## config.mk

```make
export PLATFORM = asap7
export DESIGN_NAME = dct_quant_mult_pipe
export DESIGN_NICKNAME = d
export VERILOG_FILES = /design/src/rtl/dct_quant_pkg.sv /design/src/rtl/umult_pipe.sv /design/src/rtl/dct_quant_mult_pipe.sv
export SDC_FILE = /design/constraint.sdc
export NUM_CORES = 1
export LEC_CHECK = 0
export BUFFER_PORTS_ARGS = -buffer_cell BUFx2_ASAP7_75t_R
export CORE_UTILIZATION = 50
export CORNER = BC
export CTS_BUF_LIST = BUFx4_ASAP7_75t_R BUFx8_ASAP7_75t_R
export DETAILED_ROUTE_END_ITERATION = 8
export PLACE_DENSITY = 0.69
export RECOVER_POWER = 100
export SYNTH_ARGS = -nofsm -noshare
export SYNTH_HDL_FRONTEND = slang
export SYNTH_HIERARCHICAL = 1
export SYNTH_MINIMUM_KEEP_SIZE = 0
export SYNTH_SLANG_ARGS = --single-unit
export TNS_END_PERCENT = 30
```

## constraint.sdc

```tcl
# times in ps, capacitances in fF
create_clock -name clk -period 510 [get_ports clk]
set_input_delay 51 -clock clk [delete_from_list [all_inputs] [get_ports clk]]
set_output_delay 51 -clock clk [all_outputs]
set_load 0.5 [all_outputs]
```

## src/rtl/dct_quant_pkg.sv

```systemverilog
// Shared constants and helpers for the DCT quantiser multiplier.
package dct_quant_pkg;

  localparam int DEF_A_W   = 12;
  localparam int DEF_B_W   = 8;
  localparam int DEF_OUT_W = 9;
  localparam int DEF_SHIFT = 11;

  // Half-LSB offset added before the right shift, or zero when truncating.
  function automatic int unsigned round_const(input int shift, input bit round_en);
    int unsigned rc;
    if (round_en && (shift > 0)) begin
      rc = 32'd1 << (shift - 1);
    end else begin
      rc = 32'd0;
    end
    return rc;
  endfunction

  // Largest positive magnitude representable in an out_w-bit signed value.
  function automatic int unsigned sat_pos_limit(input int out_w);
    return (32'd1 << (out_w - 1)) - 32'd1;
  endfunction

  // Largest negative magnitude representable in an out_w-bit signed value.
  function automatic int unsigned sat_neg_limit(input int out_w);
    return 32'd1 << (out_w - 1);
  endfunction

  localparam int unsigned DEF_SAT_POS = sat_pos_limit(DEF_OUT_W);
  localparam int unsigned DEF_SAT_NEG = sat_neg_limit(DEF_OUT_W);

endpackage

```

## src/rtl/umult_pipe.sv

```systemverilog
// Unsigned A_W x B_W multiplier. The partial products of B are split into
// STAGES equal groups; each stage adds its group to the running sum and
// registers it. Valid and a small tag ride alongside the data.
module umult_pipe #(
  parameter int A_W    = 12,
  parameter int B_W    = 8,
  parameter int STAGES = 4,
  parameter int TAG_W  = 1
) (
  input  logic                 clk,
  input  logic                 rst,
  input  logic                 stall,
  input  logic                 in_valid,
  input  logic [A_W-1:0]       a,
  input  logic [B_W-1:0]       b,
  input  logic [TAG_W-1:0]     in_tag,
  output logic                 out_valid,
  output logic [A_W+B_W-1:0]   prod,
  output logic [TAG_W-1:0]     out_tag,
  output logic [STAGES-1:0]    valid_bits
);

  localparam int P_W  = A_W + B_W;
  localparam int GRP  = (B_W + STAGES - 1) / STAGES;
  localparam int OP_N = (STAGES > 1) ? STAGES - 1 : 1;

  logic [P_W-1:0]   acc_reg [STAGES];
  logic [P_W-1:0]   acc_nxt [STAGES];
  logic [TAG_W-1:0] tag_reg [STAGES];
  logic [STAGES-1:0] v_reg;
  logic [A_W-1:0]   a_reg [OP_N];
  logic [B_W-1:0]   b_reg [OP_N];
  logic [A_W-1:0]   a_op  [STAGES];
  logic [B_W-1:0]   b_op  [STAGES];

  // Per-stage partial sum: previous stage's sum plus this stage's group of
  // shifted partial products.
  always_comb begin
    for (int s = 0; s < STAGES; s++) begin
      if (s == 0) begin
        a_op[s]    = a;
        b_op[s]    = b;
        acc_nxt[s] = '0;
      end else begin
        a_op[s]    = a_reg[(s > 0) ? s - 1 : 0];
        b_op[s]    = b_reg[(s > 0) ? s - 1 : 0];
        acc_nxt[s] = acc_reg[(s > 0) ? s - 1 : 0];
      end
      for (int i = 0; i < B_W; i++) begin
        if (((i / GRP) == s) && b_op[s][i]) begin
          acc_nxt[s] = acc_nxt[s] + (P_W'(a_op[s]) << i);
        end else begin
          acc_nxt[s] = acc_nxt[s];
        end
      end
    end
  end

  // Stage registers: sums, operands for later groups, valid and tag.
  always_ff @(posedge clk or posedge rst) begin
    if (rst) begin
      v_reg <= '0;
      for (int s = 0; s < STAGES; s++) begin
        acc_reg[s] <= '0;
        tag_reg[s] <= '0;
      end
      for (int s = 0; s < OP_N; s++) begin
        a_reg[s] <= '0;
        b_reg[s] <= '0;
      end
    end else if (!stall) begin
      v_reg[0]   <= in_valid;
      tag_reg[0] <= in_tag;
      a_reg[0]   <= a;
      b_reg[0]   <= b;
      for (int s = 0; s < STAGES; s++) begin
        acc_reg[s] <= acc_nxt[s];
      end
      for (int s = 1; s < STAGES; s++) begin
        v_reg[s]   <= v_reg[s-1];
        tag_reg[s] <= tag_reg[s-1];
      end
      for (int s = 1; s < OP_N; s++) begin
        a_reg[s] <= a_reg[s-1];
        b_reg[s] <= b_reg[s-1];
      end
    end
  end

  assign out_valid  = v_reg[STAGES-1];
  assign prod       = acc_reg[STAGES-1];
  assign out_tag    = tag_reg[STAGES-1];
  assign valid_bits = v_reg;

endmodule

```

## src/rtl/dct_quant_mult_pipe.sv

```systemverilog
// DCT quantiser: sign-magnitude multiply by the quantiser reciprocal, round,
// re-apply sign and saturate. Input register, multiplier core, output register.
module dct_quant_mult_pipe
  import dct_quant_pkg::*;
#(
  parameter int A_W      = DEF_A_W,
  parameter int B_W      = DEF_B_W,
  parameter int OUT_W    = DEF_OUT_W,
  parameter int SHIFT    = DEF_SHIFT,
  parameter int STAGES   = 4,
  parameter int ROUND_EN = 1
) (
  input  logic             clk,
  input  logic             rst,
  input  logic             stall,
  input  logic             in_valid,
  input  logic [A_W-1:0]   in_data,
  input  logic [B_W-1:0]   in_qfactor,
  input  logic             in_last,
  output logic             out_valid,
  output logic [OUT_W-1:0] out_data,
  output logic             out_last,
  output logic             out_sat,
  output logic             busy
);

  localparam int P_W = A_W + B_W;
  localparam int R_W = P_W + 1;
  localparam logic [R_W-1:0]   RND_C   = R_W'(round_const(SHIFT, ROUND_EN != 0));
  localparam logic [R_W-1:0]   POS_LIM = R_W'(sat_pos_limit(OUT_W));
  localparam logic [R_W-1:0]   NEG_LIM = R_W'(sat_neg_limit(OUT_W));
  localparam logic [OUT_W-1:0] POS_MAX = OUT_W'(sat_pos_limit(OUT_W));
  localparam logic [OUT_W-1:0] NEG_MIN = {1'b1, {(OUT_W-1){1'b0}}};

  logic              s0_valid;
  logic [A_W-1:0]    s0_mag;
  logic [B_W-1:0]    s0_qf;
  logic              s0_sign;
  logic              s0_zero;
  logic              s0_last;

  logic              core_valid;
  logic [P_W-1:0]    core_prod;
  logic              core_last;
  logic [STAGES-1:0] core_vbits;

  logic [STAGES-1:0] sign_sr;
  logic [STAGES-1:0] zero_sr;

  logic [R_W-1:0]    rsum;
  logic [R_W-1:0]    rmag;
  logic [OUT_W-1:0]  res;
  logic              res_sat;

  // Input register: split the coefficient into sign and magnitude.
  // The most negative coefficient maps to magnitude 2^(A_W-1), which still
  // fits an A_W-bit unsigned value.
  always_ff @(posedge clk or posedge rst) begin
    if (rst) begin
      s0_valid <= 1'b0;
      s0_mag   <= '0;
      s0_qf    <= '0;
      s0_sign  <= 1'b0;
      s0_zero  <= 1'b0;
      s0_last  <= 1'b0;
    end else if (!stall) begin
      s0_valid <= in_valid;
      s0_mag   <= in_data[A_W-1] ? (-in_data) : in_data;
      s0_qf    <= in_qfactor;
      s0_sign  <= in_data[A_W-1];
      s0_zero  <= (in_data == '0) || (in_qfactor == '0);
      s0_last  <= in_last;
    end
  end

  umult_pipe #(
    .A_W    (A_W),
    .B_W    (B_W),
    .STAGES (STAGES),
    .TAG_W  (1)
  ) u_core (
    .clk        (clk),
    .rst        (rst),
    .stall      (stall),
    .in_valid   (s0_valid),
    .a          (s0_mag),
    .b          (s0_qf),
    .in_tag     (s0_last),
    .out_valid  (core_valid),
    .prod       (core_prod),
    .out_tag    (core_last),
    .valid_bits (core_vbits)
  );

  // Sign/zero side pipeline, same depth as the multiplier core.
  always_ff @(posedge clk or posedge rst) begin
    if (rst) begin
      sign_sr <= '0;
      zero_sr <= '0;
    end else if (!stall) begin
      sign_sr[0] <= s0_sign;
      zero_sr[0] <= s0_zero;
      for (int i = 1; i < STAGES; i++) begin
        sign_sr[i] <= sign_sr[i-1];
        zero_sr[i] <= zero_sr[i-1];
      end
    end
  end

  // Round, re-apply sign and clip; zero results are forced positive.
  always_comb begin
    rsum    = {1'b0, core_prod} + RND_C;
    rmag    = rsum >> SHIFT;
    res     = '0;
    res_sat = 1'b0;
    if (zero_sr[STAGES-1] || (rmag == '0)) begin
      res     = '0;
      res_sat = 1'b0;
    end else if (!sign_sr[STAGES-1]) begin
      if (rmag > POS_LIM) begin
        res     = POS_MAX;
        res_sat = 1'b1;
      end else begin
        res     = rmag[OUT_W-1:0];
        res_sat = 1'b0;
      end
    end else begin
      if (rmag > NEG_LIM) begin
        res     = NEG_MIN;
        res_sat = 1'b1;
      end else begin
        res     = -rmag[OUT_W-1:0];
        res_sat = 1'b0;
      end
    end
  end

  // Output register; data, sat and last are zero whenever valid is low.
  always_ff @(posedge clk or posedge rst) begin
    if (rst) begin
      out_valid <= 1'b0;
      out_data  <= '0;
      out_last  <= 1'b0;
      out_sat   <= 1'b0;
    end else if (!stall) begin
      out_valid <= core_valid;
      out_data  <= core_valid ? res : '0;
      out_last  <= core_valid & core_last;
      out_sat   <= core_valid & res_sat;
    end
  end

  assign busy = s0_valid | (|core_vbits) | out_valid;

endmodule
```

==> flow_summary.yaml, run 1 <==
worst_setup_path:
  path_delay_family: "adder cells"
  critical_path_arrival_ps: 546
  cp_max_fo: 4
  required_ps: 564
  worstPathCellList: "INVx1 -> FAx1 -> INVx1 -> FAx1 -> AO21x1 -> FAx1 -> INVx1 -> FAx1 -> INVx1 -> AND2x2 -> OA21x2 -> OR4x1 -> AO31x2 -> MAJx2 -> MAJx2 -> MAJx2 -> MAJx2 -> XNOR2x1 -> OA211x2 -> AO221x1"
  cp-end-kind: "flop"
  crit_path_max_incr_delay_ps: 50
  critPathKind: "flop to flop"
  cpMaxStageDelayCell: "FAx1"
  crit_buf_inv: 4
  worst_setup_path_start_kind: "flop"
power:
  ir_drop_v: 0.00419
  swShare_pct: 41.3
  p_int_w: 0.00156
  p_comb_share_pct: 62.8
  p_leak_nw: 117
  p_per_area_mw_per_mm2: 12900
  clock_power_share_pct: 13.8
  p_switching_w: 0.00109
  p_seq_share_pct: 23.4
placed_design:
  dpl_worst_slack_ps: 14.4
  post-dp-hpwl_mm: 2.51
  place.gp.congestion: 0.560
  io_buffers: 37
detailed_routing:
  firstDrtPassIters: 4
  wl_mm: 3.35
  detail_route.iter0.violations: 338
  vias: 13322
  antenna_left: 0
  vias_per_cell: 7.47
  drc: 0
  routedWlPerCell_um: 1.88
global_routing:
  grt_usage_pct: 8.69
  grt.overflow.total: 0
  use_m2_pct: 19.6
  grt.busiest_layer: "M2"
  grt_max_degree: 103
  use_m4_pct: 2.02
  grt_pass1_vias: 12198
  grt_pass1_wl_mm: 5.61
  m3_usage_pct: 18.8
hold_path:
  hp-class: "input pin to flop"
timing:
  fin_crit_sh_pct: 96.5
  rsz0062_at_grt: "no"
  period_needed_ps: 492
  tightestPinTransition_ps: 400
  finalSetupTns_ps: 0
  setup_viol: 0
  setup_ws_ps: 17.6
  max_freq_ghz: 2.03
  fin_skew_ps: 4.15
  hold_viol: 0
  final_max_slew_viol_count: 65
  slew_headroom_pct: -25.1
floorplanning:
  io_pins: 38
  die_h_um: 21.8
  initial_core_util_pct: 50.9
  num_rows: 72
  dieArea_um2: 473
  core_area_um2: 383
  die_width_um: 21.8
finish:
  nets: 1664
  final_cell_mix: "INVx1, DFFASRHQNx1, TIEHIx1"
  drive_above_1_share_pct: 35.5
  syn_to_final_growth_pct: 5.19
  regArea_um2: 55.3
  antennaDiodeCount: 0
  final_common_cell: "INVx1"
  multi_input_area_um2: 123
  nFillCells: 2025
clocking:
  htreeDepth: 4
  cts.repair.resized: 0
  root_buffer: "BUFx4"
  cts_sinks: 146
  cts_tree: "built"
  clockBufferDepth: 2
  cts_buffers: 17
  path_clk_slew_ps: 14
  clock_latency_ps: 60
job:
  timing.max_cap.violations: 1
logic_synthesis:
  syn_area_um2: 195
  ys.warnings.count: 33
  synthCells: 1531
  syn_avg_cell_area_um2: 0.127
outcome:
  status: "complete, but fails checks"
  violations: "capacitance limit, slew limit"
through the flow:
step	utilization (%)	power, W	cell area, um^2	hold WS [ps]	std cells
after detailed placement	52.1	0.00229	200	37.6	1739
after floorplan	-	0.00221	201	36.2	1675
after CTS	53.6	0.00266	205	1.11	1781
after global routing	53.6	0.00275	205	0.241	1784
after global placement	52.1	0.00227	200	37.3	1739
final	53.6	0.00265	205	5.81	1784
power groups by stage:
stage	logic [W]	registers [W]	clock network, W
2_1_floorplan	0.00167	0.000544	0
3_3_place_gp	0.00165	0.000626	0
5_1_grt	0.00174	0.000630	0.000385
4_1_cts	0.00167	0.000620	0.000370
6_report	0.00167	0.000620	0.000366
3_5_place_dp	0.00166	0.000628	0
area by class of cell:
| cell class | count | area share, % |
|---|---|---|
| Tap cell | 144 | 2.05 |
| Clock inverter | 12 | 0.781 |
| Clock buffer | 20 | 1.60 |
| Sequential cell | 146 | 27.0 |
| Tie cell | 146 | 3.11 |
| Timing Repair Buffer | 72 | 2.66 |
| Inverter | 148 | 3.15 |
| Multi-Input combinational cell | 1096 | 59.7 |
final timing paths:
check,slack [ps],depth (start not counted),endpoint,startpoint
setup / recovery,18,20,u_core/acc_reg[52],u_core/a_op[25]
hold / removal,6,2,s0_mag[0],in_data[0]
setup reg to reg,18,20,u_core/acc_reg[52],u_core/a_op[25]
hold reg to reg,36,1,sign_sr[2],sign_sr[1]
max in group asynchronous,251,3,u_core/acc_reg[26],rst
min in group asynchronous,24,3,s0_mag[0],rst
repair_timing:
| action | CTS | global route |
|---|---|---|
| endpoints found under the setup margin | 0 | 1 |
| hold buffers | 10 | 0 |
| setup buffers | 0 | 3 |
| hold endpoints to repair | 10 | 0 |
layer usage:
layer / share of wire (%) / wire length (um)
M7: 0 / 0
M6: 0 / 0
M5: 1.4 / 47
M4: 6.4 / 213
M3: 53 / 1790
M2: 39 / 1300
Note: power is estimated with default switching activity, not from simulation.
==> inputs of run 2 (changes only) <==
--- a/config.mk
+++ b/config.mk
@@ -11,4 +11,5 @@
 export CTS_BUF_LIST = BUFx4_ASAP7_75t_R BUFx8_ASAP7_75t_R
 export DETAILED_ROUTE_END_ITERATION = 8
+export HOLD_SLACK_MARGIN = 8.0
 export PLACE_DENSITY = 0.69
 export RECOVER_POWER = 100
==> constraint.sdc (replaced) <==
# times in ps, capacitances in fF
create_clock -name clk -period 510 [get_ports clk]
set_input_delay 51 -clock clk [delete_from_list [all_inputs] [get_ports clk]]
set_output_delay 51 -clock clk [all_outputs]
set_load 1 [all_outputs]
==> run 2 against run 1 <==
The flow still finishes with violations (capacitance limit, slew limit). Wire length is 0.42% higher. Sequential share of layout area about the same. First-iteration DRC count fell by 5.6%. Critical path type unchanged. Critical path depth stayed put. Register-to-register slack about the same. Count of clock-buffer cells in the layout did not move.
==> flow_summary.yaml, run 2 (synthesized netlist as in run 1, its figures left out) <==
outcome:
  status: "complete, but fails checks"
  violations: "capacitance limit, slew limit"
placed_design:
  post-dp-hpwl_mm: 2.51
  place.gp.congestion: 0.560
  postPlaceCellArea_um2: 200
  io_buffers: 37
clocking:
  htreeDepth: 4
  clockBufferDepth: 2
  path_clk_slew_ps: 15
  clock_latency_ps: 61
  cts_sinks: 146
  cts_tree: "built"
  cts_buffers: 17
  root_buffer: "BUFx4"
timing:
  finalSetupTns_ps: 0
  fin_skew_ps: 4.17
  fin_crit_sh_pct: 96.5
  slew_headroom_pct: -26.2
  rsz0062_at_grt: "no"
  hold_viol: 0
  tightestPinTransition_ps: 404
  final_max_slew_viol_count: 65
  period_needed_ps: 492
  setup_viol: 0
  max_freq_ghz: 2.03
job:
  timing.max_cap.violations: 1
finish:
  antennaDiodeCount: 0
  final_cell_mix: "INVx1, DFFASRHQNx1, TIEHIx1"
  post-route-util_pct: 53.6
  final_area_um2: 206
  drive_above_1_share_pct: 35.6
  syn_to_final_growth_pct: 5.34
  nFillCells: 2025
  nets: 1668
  final_common_cell: "INVx1"
power:
  p_per_area_mw_per_mm2: 12900
  ir_drop_v: 0.00417
  p_leak_nw: 117
floorplanning:
  initial_core_util_pct: 50.9
  core_area_um2: 383
  die_width_um: 21.8
  io_pins: 38
  num_rows: 72
  die_h_um: 21.8
  dieArea_um2: 473
global_routing:
  grt_pass1_wl_mm: 5.61
  grt_pass1_vias: 12210
  grt_max_degree: 103
  grt_usage_pct: 8.69
  grt.overflow.total: 0
worst_setup_path:
  cp-end-kind: "flop"
  cp_max_fo: 4
  critical_path_arrival_ps: 546
  required_ps: 564
  critPathKind: "flop to flop"
  worst_setup_path_start_kind: "flop"
hold_path:
  hp-class: "input pin to flop"
detailed_routing:
  firstDrtPassIters: 4
  vias_per_cell: 7.50
  wl_mm: 3.37
  antenna_left: 0
  detail_route.iter0.violations: 319
  vias: 13403
  drc: 0
  routedWlPerCell_um: 1.88
==> run 2: layout make-up <==
type / instances / area, um^2 / share of cell area [%]
multi-input combinational: 1096 / 123 / 59.6
sequential: 146 / 55.3 / 26.9
inverter: 148 / 6.47 / 3.15
tie: 146 / 6.39 / 3.11
timing repair buffer: 76 / 5.76 / 2.80
tap: 144 / 4.20 / 2.04
clock buffer: 20 / 3.28 / 1.60
clock inverter: 12 / 1.60 / 0.780
==> run 2: final timing paths <==
check | slack [ps] | cells after the start | from | endpoint
setup / recovery | 18 | 20 | u_core/a_op[25] | u_core/acc_reg[52]
hold / removal | 13 | 3 | in_valid | s0_valid
setup reg to reg | 18 | 20 | u_core/a_op[25] | u_core/acc_reg[52]
hold reg to reg | 36 | 1 | sign_sr[1] | sign_sr[2]
max in group asynchronous | 246 | 3 | rst | u_core/acc_reg[26]
min in group asynchronous | 24 | 3 | rst | s0_mag[3]
==> run 2: report_power, final <==
group	switching [W]	internal, W	leakage (nW)
clock network	0.000184	0.000182	3.73
logic	0.000772	0.000897	96.3
registers	0.000141	0.000480	16.9
total	0.00110	0.00156	117
==> run 2: metal layers <==
metal / vias to the layer above / wire (um) / GRT usage [%]
M5: 0 / 47 / 1.60
M6: 0 / 0 / 0
M2: 7576 / 1320 / 19.6
M1: 5272 / - / -
M3: 509 / 1800 / 18.8
M4: 46 / 199 / 2.00
M7: - / 0 / 0
==> run 2: through the flow <==
stage | setup WS (ps) | total power, W | cells | hold WS (ps)
floorplan | 5.46 | 0.00222 | 1675 | 36.2
global placement | 21.4 | 0.00228 | 1739 | 37.3
detailed placement | 14.4 | 0.00229 | 1739 | 37.6
CTS | 9.80 | 0.00266 | 1785 | 8.45
global route | 0.531 | 0.00275 | 1788 | 8.11
finish | 17.9 | 0.00266 | 1788 | 12.6
==> run 2: repair_timing <==
item	4_1_cts	5_1_grt
hold buffers	14	0
setup endpoints to repair	0	1
setup buffers	0	3
hold endpoints to repair	13	0
resized for setup	0	0
==> run 2: critical path, stage by stage (launching register included) <==
cell and delay, ps:
DFFASRHQNx1 43, INVx1 16, FAx1 26, INVx1 15, FAx1 50, AO21x1 25
FAx1 20, INVx1 17, FAx1 22, INVx1 17, AND2x2 19, OA21x2 16
OR4x1 27, AO31x2 18, MAJx2 20, MAJx2 22, MAJx2 24, MAJx2 22
XNOR2x1 17, OA211x2 25, AO221x1 22
